[src/rtl/lsu_rmw.sv]
// Load/store unit in front of a word-organised data memory. Sub-word stores
// become read-modify-write full-word writes; loads are lane-extracted and
// sign/zero-extended; misaligned or illegal requests complete without any
// memory access.
module lsu_rmw #(
  parameter int width     = 32,
  parameter int addrWidth = 8
) (
  input  logic                 clock,
  input  logic                 reset,
  input  logic                 req_valid,
  output logic                 req_ready,
  input  logic                 req_we,
  input  logic [2:0]           req_func3,
  input  logic [31:0]          req_addr,
  input  logic [width-1:0]     req_wdata,
  output logic                 rsp_valid,
  output logic [width-1:0]     rsp_rdata,
  output logic                 rsp_misaligned,
  output logic [addrWidth-1:0] mem_addr,
  output logic [width-1:0]     mem_din,
  output logic                 mem_wren,
  output logic [2:0]           mem_func3,
  input  logic [width-1:0]     mem_dout
);

  typedef enum logic [1:0] {IDLE, READ, WRITE, RESP} state_t;

  state_t                 state_q, state_d;
  logic                   we_q, we_d;
  logic [2:0]             func3_q, func3_d;
  logic [addrWidth+1:0]   addr_q, addr_d;
  logic [width-1:0]       wdata_q, wdata_d;
  logic                   err_q, err_d;
  logic [width-1:0]       rsp_rdata_q, rsp_rdata_d;
  logic [width-1:0]       mem_din_q, mem_din_d;
  logic                   unused_addr_bits;

  // Address bits above the memory index are deliberately dropped (wrap-around).
  assign unused_addr_bits = ^req_addr[31:addrWidth+2];

  // Illegal funct3 for the direction, or a half/word not naturally aligned.
  function automatic logic access_err(input logic we, input logic [2:0] f3,
                                      input logic [1:0] lane);
    logic illegal;
    logic misaligned;
    if (we) illegal = (f3 > 3'b010);
    else    illegal = !(f3 inside {3'b000, 3'b001, 3'b010, 3'b100, 3'b101});
    misaligned = ((f3[1:0] == 2'b01) && lane[0]) ||
                 ((f3[1:0] == 2'b10) && (lane != 2'b00));
    return illegal || misaligned;
  endfunction

  // Pick the addressed lane out of a little-endian word and extend it.
  function automatic logic [width-1:0] extract(input logic [width-1:0] word,
                                               input logic [2:0] f3,
                                               input logic [1:0] lane);
    logic signed [7:0]  b;
    logic signed [15:0] h;
    case (lane)
      2'd0:    b = word[7:0];
      2'd1:    b = word[15:8];
      2'd2:    b = word[23:16];
      default: b = word[31:24];
    endcase
    h = lane[1] ? word[31:16] : word[15:0];
    case (f3)
      3'b000:  return {{24{b[7]}}, b};
      3'b001:  return {{16{h[15]}}, h};
      3'b100:  return {24'd0, b};
      3'b101:  return {16'd0, h};
      default: return word;
    endcase
  endfunction

  // Overlay the store data onto the word read from memory.
  function automatic logic [width-1:0] merge(input logic [width-1:0] word,
                                             input logic [width-1:0] wd,
                                             input logic [2:0] f3,
                                             input logic [1:0] lane);
    logic [width-1:0] m;
    m = word;
    if (f3 == 3'b000) begin
      case (lane)
        2'd0:    m[7:0]   = wd[7:0];
        2'd1:    m[15:8]  = wd[7:0];
        2'd2:    m[23:16] = wd[7:0];
        default: m[31:24] = wd[7:0];
      endcase
    end else if (f3 == 3'b001) begin
      if (lane[1]) m[31:16] = wd[15:0];
      else         m[15:0]  = wd[15:0];
    end else begin
      m = wd;
    end
    return m;
  endfunction

  // Next-state, request latching and response/write-word staging.
  always_comb begin
    state_d     = state_q;
    we_d        = we_q;
    func3_d     = func3_q;
    addr_d      = addr_q;
    wdata_d     = wdata_q;
    err_d       = err_q;
    rsp_rdata_d = rsp_rdata_q;
    mem_din_d   = mem_din_q;
    case (state_q)
      IDLE: begin
        if (req_valid) begin
          we_d    = req_we;
          func3_d = req_func3;
          addr_d  = req_addr[addrWidth+1:0];
          wdata_d = req_wdata;
          err_d   = access_err(req_we, req_func3, req_addr[1:0]);
          if (err_d) begin
            rsp_rdata_d = '0;
            state_d     = RESP;
          end else if (req_we && (req_func3 == 3'b010)) begin
            mem_din_d = req_wdata;
            state_d   = WRITE;
          end else begin
            state_d = READ;
          end
        end
      end
      READ: begin
        if (we_q) begin
          mem_din_d = merge(mem_dout, wdata_q, func3_q, addr_q[1:0]);
          state_d   = WRITE;
        end else begin
          rsp_rdata_d = extract(mem_dout, func3_q, addr_q[1:0]);
          state_d     = RESP;
        end
      end
      WRITE: begin
        rsp_rdata_d = '0;
        state_d     = RESP;
      end
      default: state_d = IDLE;
    endcase
  end

  // Control, address and output registers; cleared by reset.
  always_ff @(posedge clock) begin
    if (reset) begin
      state_q     <= IDLE;
      addr_q      <= '0;
      err_q       <= 1'b0;
      rsp_rdata_q <= '0;
      mem_din_q   <= '0;
    end else begin
      state_q     <= state_d;
      addr_q      <= addr_d;
      err_q       <= err_d;
      rsp_rdata_q <= rsp_rdata_d;
      mem_din_q   <= mem_din_d;
    end
  end

  // Latched request payload; only meaningful after an acceptance.
  always_ff @(posedge clock) begin
    we_q    <= we_d;
    func3_q <= func3_d;
    wdata_q <= wdata_d;
  end

  assign req_ready      = (state_q == IDLE);
  assign rsp_valid      = (state_q == RESP);
  assign rsp_misaligned = (state_q == RESP) && err_q;
  assign rsp_rdata      = rsp_rdata_q;
  assign mem_addr       = addr_q[addrWidth+1:2];
  assign mem_din        = mem_din_q;
  assign mem_wren       = (state_q == WRITE) && !reset;
  assign mem_func3      = 3'b010;

endmodule

[config.mk]
export PLATFORM = ihp-sg13g2
export DESIGN_NAME = lsu_rmw
export DESIGN_NICKNAME = d
export VERILOG_FILES = /design/src/rtl/lsu_rmw.sv
export SDC_FILE = /design/constraint.sdc
export NUM_CORES = 1
export LEC_CHECK = 0
export ABC_AREA = 1
export BUFFER_PORTS_ARGS = -buffer_cell sg13g2_buf_4
export CAP_MARGIN = 0
export CORE_ASPECT_RATIO = 0.7
export CORE_UTILIZATION = 30
export DETAILED_ROUTE_END_ITERATION = 16
export SETUP_SLACK_MARGIN = 0.3
export SLEW_MARGIN = 10
export SYNTH_ARGS = -nofsm -noshare
export SYNTH_HDL_FRONTEND = slang
export SYNTH_SLANG_ARGS = --single-unit
[constraint.sdc]
create_clock -name clock -period 1.54 [get_ports clock]
set_clock_uncertainty 0.1 [all_clocks]
set_input_delay 0.077 -clock clock [delete_from_list [all_inputs] [get_ports clock]]
set_output_delay 0.077 -clock clock [all_outputs]
set_load 0.02 [all_outputs]
* Yosys cells after proc, flatten, opt, wreduce, memory -nomap -nowiden
Cells that the tools add are included.
** Word-level totals
- Register bits after elaboration :: 113
- Input bits :: 103
- Output and inout bits :: 79
- Word-level logic and storage cells :: 78
** Operators by class
- Order comparisons :: 1
- Eq/ne operators :: 20
- Muxes and demuxes :: 28
- Reduce and logical (&&, ||, !) cells :: 21
** Operator list (number)
- $mux W32 :: 9
- $pmux W32 S4 :: 1
- $pmux W32 S3 :: 1
- $pmux W32 S2 :: 1
- $mux W16 :: 3
- $mux W8 :: 4
- $pmux W8 S3 :: 1
- $eq A3 B3 Y1 const B :: 4
- $eq A2 B2 Y1 const B :: 4
- $ne A2 B2 Y1 const B :: 4
- $eq A2 B1 Y1 const B :: 3
- $eq A3 B1 Y1 const B :: 2
- $logic_not A3 Y1 :: 2
- $mux W2 :: 3
- $pmux W2 S3 :: 1
- $logic_and A1 B1 Y1 :: 5
- $reduce_and A5 Y1 :: 1
- $reduce_bool A5 Y1 :: 1
- $logic_not A2 Y1 :: 2
- $mux W1 :: 4
- $ne A2 B1 Y1 const B :: 2
- $reduce_and A4 Y1 :: 1
- $reduce_bool A2 Y1 :: 2
- $eq A3 B2 Y1 const B :: 1
- 6 further kinds :: 8

* Logic depth before layout (Yosys ltp)
Gate-level depths: netlist of run 1.
- Depth after elaboration :: 10
- Depth in mapped cells :: 12
- Depth with buffers taken out :: 10

* Worst setup path after synthesis of run 1
OpenSTA, ideal clock, no wires.
- Path kind :: register to register
- From :: register state_q[1]
- To :: register mem_din_q[0] (netlist: mem_din[0])
- Library setup time :: 124 ps
- Arrival time :: 985 ps
- Data required time :: 1316 ps
- Setup slack :: 331 ps
- Cell stages (with the launch flop) :: 10
- Buffers on the path :: 2
- Period minus slack after synthesis :: 1209 ps
- Cells stage by stage :: dfrbpq_1 nor2_2 nand2_2 inv_1 a21o_1 nor2b_2 buf_8 buf_8 o21ai_1 a21oi_1
** Between the ends
- Word-level cells in the longest chain between the ends :: 3
- Elaborated cells between the ends (all ways) :: 9
- Classes of those cells :: 5 x eq/ne; 1 x mux; 3 x reduce/logical
** RTL lines
- from (decl) :: RTL line 29 : state_t state_q, state_d;
- from (signal assigned) :: RTL line 154 : state_q <= state_d;
- $logic_not A2 Y1 *
- via req_ready :: RTL line 12 : output logic req_ready,
- $ne A2 B1 Y1 (no source line), or another cell as far along
- $reduce_and A5 Y1 (no source line)
- to (signal assigned) :: RTL line 158 : mem_din_q <= mem_din_d;
- to (decl) :: RTL line 36 : logic [width-1:0] mem_din_q, mem_din_d;
Mark *: on every way through the listed nets, which the timed path passes. The rest lies on a longest branch.
A chain may end at the register's enable or synchronous reset.

* Worst setup path after layout of run 1
- From :: register func3_q[0]
- To :: register mem_din_q[10] (netlist: mem_din[10])
** Between the ends
- Word-level cells in the longest chain between the ends :: 5
- Elaborated cells between the ends (all ways) :: 6
- Classes of those cells :: 1 x eq/ne; 4 x mux; 1 x reduce/logical
** RTL lines
- from (decl) :: RTL line 31 : logic [2:0] func3_q, func3_d;
- from (signal assigned) :: RTL line 165 : func3_q <= func3_d;
- $eq A3 B1 Y1 :: RTL line 90 : end else if (f3 == 3'b001) begin
- $mux W32 :: RTL line 90
- $mux W32 * :: RTL line 83 : if (f3 == 3'b000) begin
- $mux W32 * :: RTL line 129 : if (we_q) begin
- $pmux W32 S2 * :: RTL line 109 : case (state_q)
Mark *: on every way between the ends. The rest lies on a longest branch, timed or not. The select of a mux whose other input is x is not followed.

==> impl_metrics.ini, run 1 <==
[sta]
hold_viol_final = 0
period_share = 0.850
worst_pin_slew_ns = 0.323
drv_fanout = 1
max_freq_mhz = 764
drv_slew = 0
min_period_ns = 1.31
grt_setup_unrepaired = yes
setup_viol = 0
slew_headroom = 0.871
tns_ns = 0
layout_setup_ws_ns = 0.231

[drt]
drc_errors = 0
wl_per_cell_um = 26.7
antenna_left = 0
drt_wl_total_um = 37500
firstDrtPassIters = 6
vias = 7630
drtIter0Drc = 460
viasPerCell = 5.43

[global_route]
antenna_found_initial = 0
grt_overflow = 0
grt_max_degree = 17
grt_pass1_wl_um = 54400
grt_pass1_vias = 7745
track_usage = 0.0839

[hold_path]
min_path_type = in -> reg

[yosys]
postSynthCellCount = 891
yosysTopAreaCellShare = 0.445
synth-main-ff-cell = dfrbpq_1
synth_seq_cells = 113
synth-seq-area-share = 0.445
synth_area_per_cell_um2 = 14.0
synthesis.area_um2 = 12400
synth_area_leader_cell = dfrbpq_1
synth_area_leaders = dfrbpq_1 45%, nand2_1 9.9%, o21ai_1 9.0%, a21oi_1 7.9%, nand3_1 7.6%
yosys_warnings = 1
synth_cell_type_count = 27

[clock_network]
clkTransAtPathRegs_ns = 0.02
clk_path_buf_depth = 3
clk_latency_ns = 0.37
htreeDepth = 5
cts_tree = done
cts_root_buf = buf_8
clkSinkCount = 113
cts_made_buffers = 49

[critical_path]
crit_path_max_fanout = 3
criticalPathCategory = reg -> reg
worstPathRequired_ns = 1.69
arrival_ns = 1.46
end_kind = register
start_kind = register

[power_and_ir_drop]
p_leak_nw = 1440
power.density_nw_per_um2 = 651
ir_drop_v = 0.00984

[place]
place_ws_ns = 0.118
dpl_cell_area_um2 = 15700
placedCellCount = 1199
portBuffers = 156
place.gp.congestion = 0.507
dp_hpwl_um = 28400

[outcome]
status = finished, violations left
violations = fanout limit

[layout]
layout_commonest_cell = buf_4
num_antenna_cells = 0
final_layout_size_suffix_gt1_frac = 0.295
final_area_um2 = 20100
layout.cells.non_filler = 1404
final_util = 0.498
nets = 1494
fill_cells = 2332
final_cell_mix = 170 x buf_4, 146 x nand2_1, 124 x o21ai_1
area_delta_synth_final_pct = 61.8

[floorplan]
start_util = 0.308
top_level_ports = 182
rows = 44
taps = 0
fp.dieW_um = 278
core_area_um2 = 40400
dieArea_um2 = 57100
fp.dieH_um = 205

[flow_run]
drv_cap = 0
==> critical path, stage by stage, from the launching register on <==
cell      delay, ns
dfrbpq_2       0.21
inv_4          0.04
nor2_2         0.07
nand3_1        0.16
buf_2          0.15
buf_4          0.09
o21ai_1        0.10
a21oi_1        0.07
nor2_2         0.11
nor2_2         0.05
nor2_2         0.05
==> area by class of cell <==
class,instances,area [um^2],share of cell area
Multi-Input combinational cell,633,6000,0.298
Timing Repair Buffer,412,5750,0.286
Sequential cell,113,5550,0.276
Clock buffer,49,1500,0.0748
Tie cell,116,842,0.0418
Inverter,66,401,0.0199
Clock inverter,15,81.6,0.00406
==> metal layers <==
layer | vias to the layer above | track usage | wire length [um]
Metal1 | 3970 | - | -
Metal2 | 3415 | 0.193 | 18800
Metal3 | 239 | 0.144 | 17200
Metal4 | 6 | 0.00288 | 1480
Metal5 | - | 0.000789 | 71
==> per-stage QoR <==
stage / hold WS, ns / power, mW
after CTS: 0.0000580 / 12.6
after global routing: 0.0127 / 13.7
after floorplan: 0.0931 / 6.77
after detailed placement: 0.178 / 7.86
after global placement: 0.177 / 7.82
final: 0.0136 / 13.1
==> path summary, 6_finish.rpt <==
kind                            slack [ns]            to  cells past startpoint   startpoint
worst max register to register        0.23   mem_din[10]                     10   func3_q[0]
worst min register to register        0.18     addr_q[6]                      2    addr_q[6]
worst min-delay path                  0.01  rsp_rdata[8]                      5  mem_dout[8]
worst max-delay path                  0.23   mem_din[10]                     10   func3_q[0]
==> kinds of logic (layout without fill, tap and decap cells) <==
kind of cell | count (synthesis) | count (layout) | share of synthesized area
and+or+nand+nor | 351 | 351 | 0.230
AOI/OAI and AO/OA | 259 | 259 | 0.199
buffers and inverters | 143 | 542 | 0.0921
DFF | 113 | 113 | 0.445
muxes | 22 | 22 | 0.0321
other | 2 | 116 | 0.00117
xor gates and xnor gates | 1 | 1 | 0.00117
==> synth_stat cells (7+ instances only) <==
cell type  count
a21oi_1      108
o21ai_1      124
a21oi_2       19
nand2_2       20
buf_1         48
buf_8          9
nand2_1      169
buf_2         17
nand2b_1       7
dfrbpq_1     113
inv_1         59
mux2_1        22
nand3_1      104
nor2_1        40
==> state kept, by name (all words and copies together) (netlist names) <==
name,flops
mem_din,32
rsp_rdata,32
wdata_q,32
addr_q,10
func3_q,3
state_q,2
err_q,1
we_q,1
==> what timing repair did <==
item	CTS	global route
setup endpoints to repair	68	89
pin swaps	16	48
endpoints found under the hold margin	111	0
setup buffers	24	38
hold buffers	79	0
resized for setup	65	124
==> report_power, final <==
| part | internal (mW) | switching, mW |
|---|---|---|
| registers | 4.74 | 0.323 |
| clock network | 3.10 | 1.26 |
| logic | 1.74 | 1.93 |
| total | 9.59 | 3.51 |
(Power assumes the default switching activity.)
==> run 2, diff against run 1 <==
--- a/config.mk
+++ b/config.mk
@@ -5,7 +5,7 @@
 export SDC_FILE = /design/constraint.sdc
 export NUM_CORES = 1
 export LEC_CHECK = 0
-export ABC_AREA = 1
+export ABC_AREA = 0
 export BUFFER_PORTS_ARGS = -buffer_cell sg13g2_buf_4
 export CAP_MARGIN = 0
 export CORE_ASPECT_RATIO = 0.7
==> constraint.sdc (replaced) <==
create_clock -name clock -period 1.2 [get_ports clock]
set_clock_uncertainty 0.1 [all_clocks]
set_input_delay 0.06 -clock clock [delete_from_list [all_inputs] [get_ports clock]]
set_output_delay 0.06 -clock clock [all_outputs]
set_load 0.02 [all_outputs]
==> run 2 against run 1 <==
  * The flow finishes with violations (hold timing, fanout limit, setup timing)
  * Global-route usage grew 0.21 points
  * Via count fell by 7.9%
  * Register-to-register slack lost 0.40 ns
  * Core utilization increased by 3.6 points
  * Count of clock-buffer cells in the layout is the same
  * Combinational power up 22%
  * Die area shrank 1.8%
  * Fmax down 4.6%
  * Sequential share of layout area down 1.4 points
  * Worst setup slack worse by 0.40 ns
  * Synthesized cell count fell by 19%
  * First-iteration DRC count down 23%
  * Critical endpoint is now mem_din[16]
==> impl_metrics.ini, run 2 <==
[outcome]
status = finished, violations left
violations = hold timing, fanout limit, setup timing

[yosys]
synth_area_leaders = dfrbpq_1 46%, mux2_1 13%, a21oi_1 5.2%, nand2_1 5.0%, a221oi_1 4.9%
synthXorXnorAreaFrac = 0.00119
ys_top_cells_by_count = 113 x dfrbpq_1, 87 x mux2_1, 84 x nand2_1, 70 x a21oi_1
synth-seq-area-share = 0.455
yosys_warnings = 1
synth_comb_area_leader = compound AO/OA/AOI/OAI gates
synth_mux_area_frac = 0.130
synth_seq_cells = 113
synth-main-ff-cell = dfrbpq_1
synth_area_per_cell_um2 = 16.8
yosysTopAreaCellShare = 0.455
yosysMostFrequentCell = dfrbpq_1
synthesis.area_um2 = 12200
postSynthCellCount = 722
synth-compound-area-share = 0.178
synth-simple-area-share = 0.167
synth_cell_type_count = 34
synth_area_leader_cell = dfrbpq_1

[power_and_ir_drop]
swShare = 0.243
total_power_mw = 16.6
power.switching_mw = 4.04
combPwrFrac = 0.269
power_frac_clock = 0.337
p_leak_nw = 1400
power.density_nw_per_um2 = 780
ir_drop_v = 0.00978
seqPwrFrac = 0.394
p_int_mw = 12.6

[clock_network]
clkSinkCount = 113
clk_path_buf_depth = 3
cts_made_buffers = 49
clk_latency_ns = 0.38
htreeDepth = 5
clkTransAtPathRegs_ns = 0.03
cts_tree = done
cts_root_buf = buf_8

[flow_run]
drv_cap = 0

[global_route]
antenna_found_initial = 0
grt_overflow = 0
grt_pass1_vias = 7400
grt_pass1_wl_um = 54600
grtUsagemetal4 = 0.00231
grt_max_degree = 17
top_usage_layer = Metal2
track_usage = 0.0860
grt_use_metal2 = 0.186
gr-usage-metal3 = 0.158

[layout]
final_layout_size_suffix_gt1_frac = 0.373
final_util = 0.534
layout.cells.non_filler = 1256
num_antenna_cells = 0
final_cell_mix = 145 x buf_4, 114 x tiehi, 100 x buf_8
area_delta_synth_final_pct = 75.2
final_area_um2 = 21300
layout_commonest_cell = buf_4
nets = 1346

[sta]
layout_setup_ws_ns = -0.172
max_freq_mhz = 729
period_share = 1.14
hold_viol_final = 2
drv_slew = 0
fin_hold_ws_ns = -0.00395
setup_viol = 78
drv_fanout = 1
grt_setup_unrepaired = yes
min_period_ns = 1.37
worst_pin_slew_ns = 0.272
slew_headroom = 0.892

[critical_path]
critPathLaunch = addr_q[1]
start_kind = register
end_kind = register
reg2reg_depth = 6
arrival_ns = 1.50
worstPathRequired_ns = 1.33
r2r-start = addr_q[1]
criticalPathCategory = reg -> reg
crit_path_max_fanout = 8

[place]
place.gp.congestion = 0.542
dp_hpwl_um = 27900
dpl_cell_area_um2 = 16100
placedCellCount = 1047
portBuffers = 156

[floorplan]
top_level_ports = 182
rows = 44
start_util = 0.305
core_area_um2 = 39900
dieArea_um2 = 56100
taps = 0
fp.dieH_um = 203
fp.dieW_um = 276

[drt]
wl_per_cell_um = 30.2
drtIter0Drc = 354
viasPerCell = 5.60
vias = 7030
firstDrtPassIters = 4
drc_errors = 0
antenna_left = 0
drt_wl_total_um = 37900

[hold_path]
holdCritStartpoint = mem_dout[14]
hold_depth = 5
min_path_type = in -> reg
-- run 2: cell families (layout without fill, tap and decap cells) --
group / after synthesis / count (layout)
buffers and inverters: 88 / 508
AOI/OAI and AO/OA: 193 / 193
DFF: 113 / 113
xor gates and xnor gates: 1 / 1
muxes: 87 / 87
other: 2 / 116
and+or+nand+nor: 238 / 238
-- run 2: critical path, cell delays in order, from the launching register on --
cell and delay [ns]:
dfrbpq_2 0.25, buf_8 0.12, buf_16 0.08, mux2_1 0.16
mux2_1 0.12, a221oi_1 0.22, a221oi_1 0.16
-- run 2: metal layers --
| metal | up-vias | wire (um) |
|---|---|---|
| Metal1 | 3610 | - |
| Metal2 | 3205 | 18300 |
| Metal3 | 208 | 18500 |
| Metal4 | 7 | 1050 |
| Metal5 | - | 69 |
-- run 2: layout make-up --
type,count,area (um^2)
clock buffers,49,1500
clock inverters,15,81.6
fillers,2122,18600
inverters,14,103
multi-input cells,519,6410
flip-flops and latches,113,5580
tie cells,116,842
repair buffers,430,6790
-- run 2: repair_timing --
action,in CTS,in global routing
cloned,0,0
pin swaps,49,88
hold endpoints to repair,113,1
hold buffers,80,1
endpoints found under the setup margin,119,137
setup buffers,28,36
gates resized for setup,116,131
-- run 2: final timing paths --
check	endpoint	slack [ns]
worst max-delay path	mem_din[16]	-0.17
worst min-delay path	mem_din[14]	-0.004
worst max register to register	mem_din[16]	-0.17
worst min register to register	addr_q[9]	0.20
-- run 2: per-stage QoR --
stage / worst slack [ns] / TNS [ns]
floorplan: -0.0825 / -1.35
global placement: -0.0859 / -3.15
detailed placement: -0.0925 / -3.71
CTS: -0.0609 / -1.62
global route: -0.222 / -8.58
finish: -0.172 / -4.35
-- run 2: power by group through the flow --
stage / combinational (mW) / sequential (mW) / clock (mW)
after floorplan: 2.11 / 6.43 / 0
final: 4.47 / 6.55 / 5.61
after global placement: 3.28 / 6.51 / 0
after detailed placement: 3.30 / 6.53 / 0
after global routing: 4.77 / 6.62 / 5.87
after CTS: 3.87 / 6.50 / 5.64
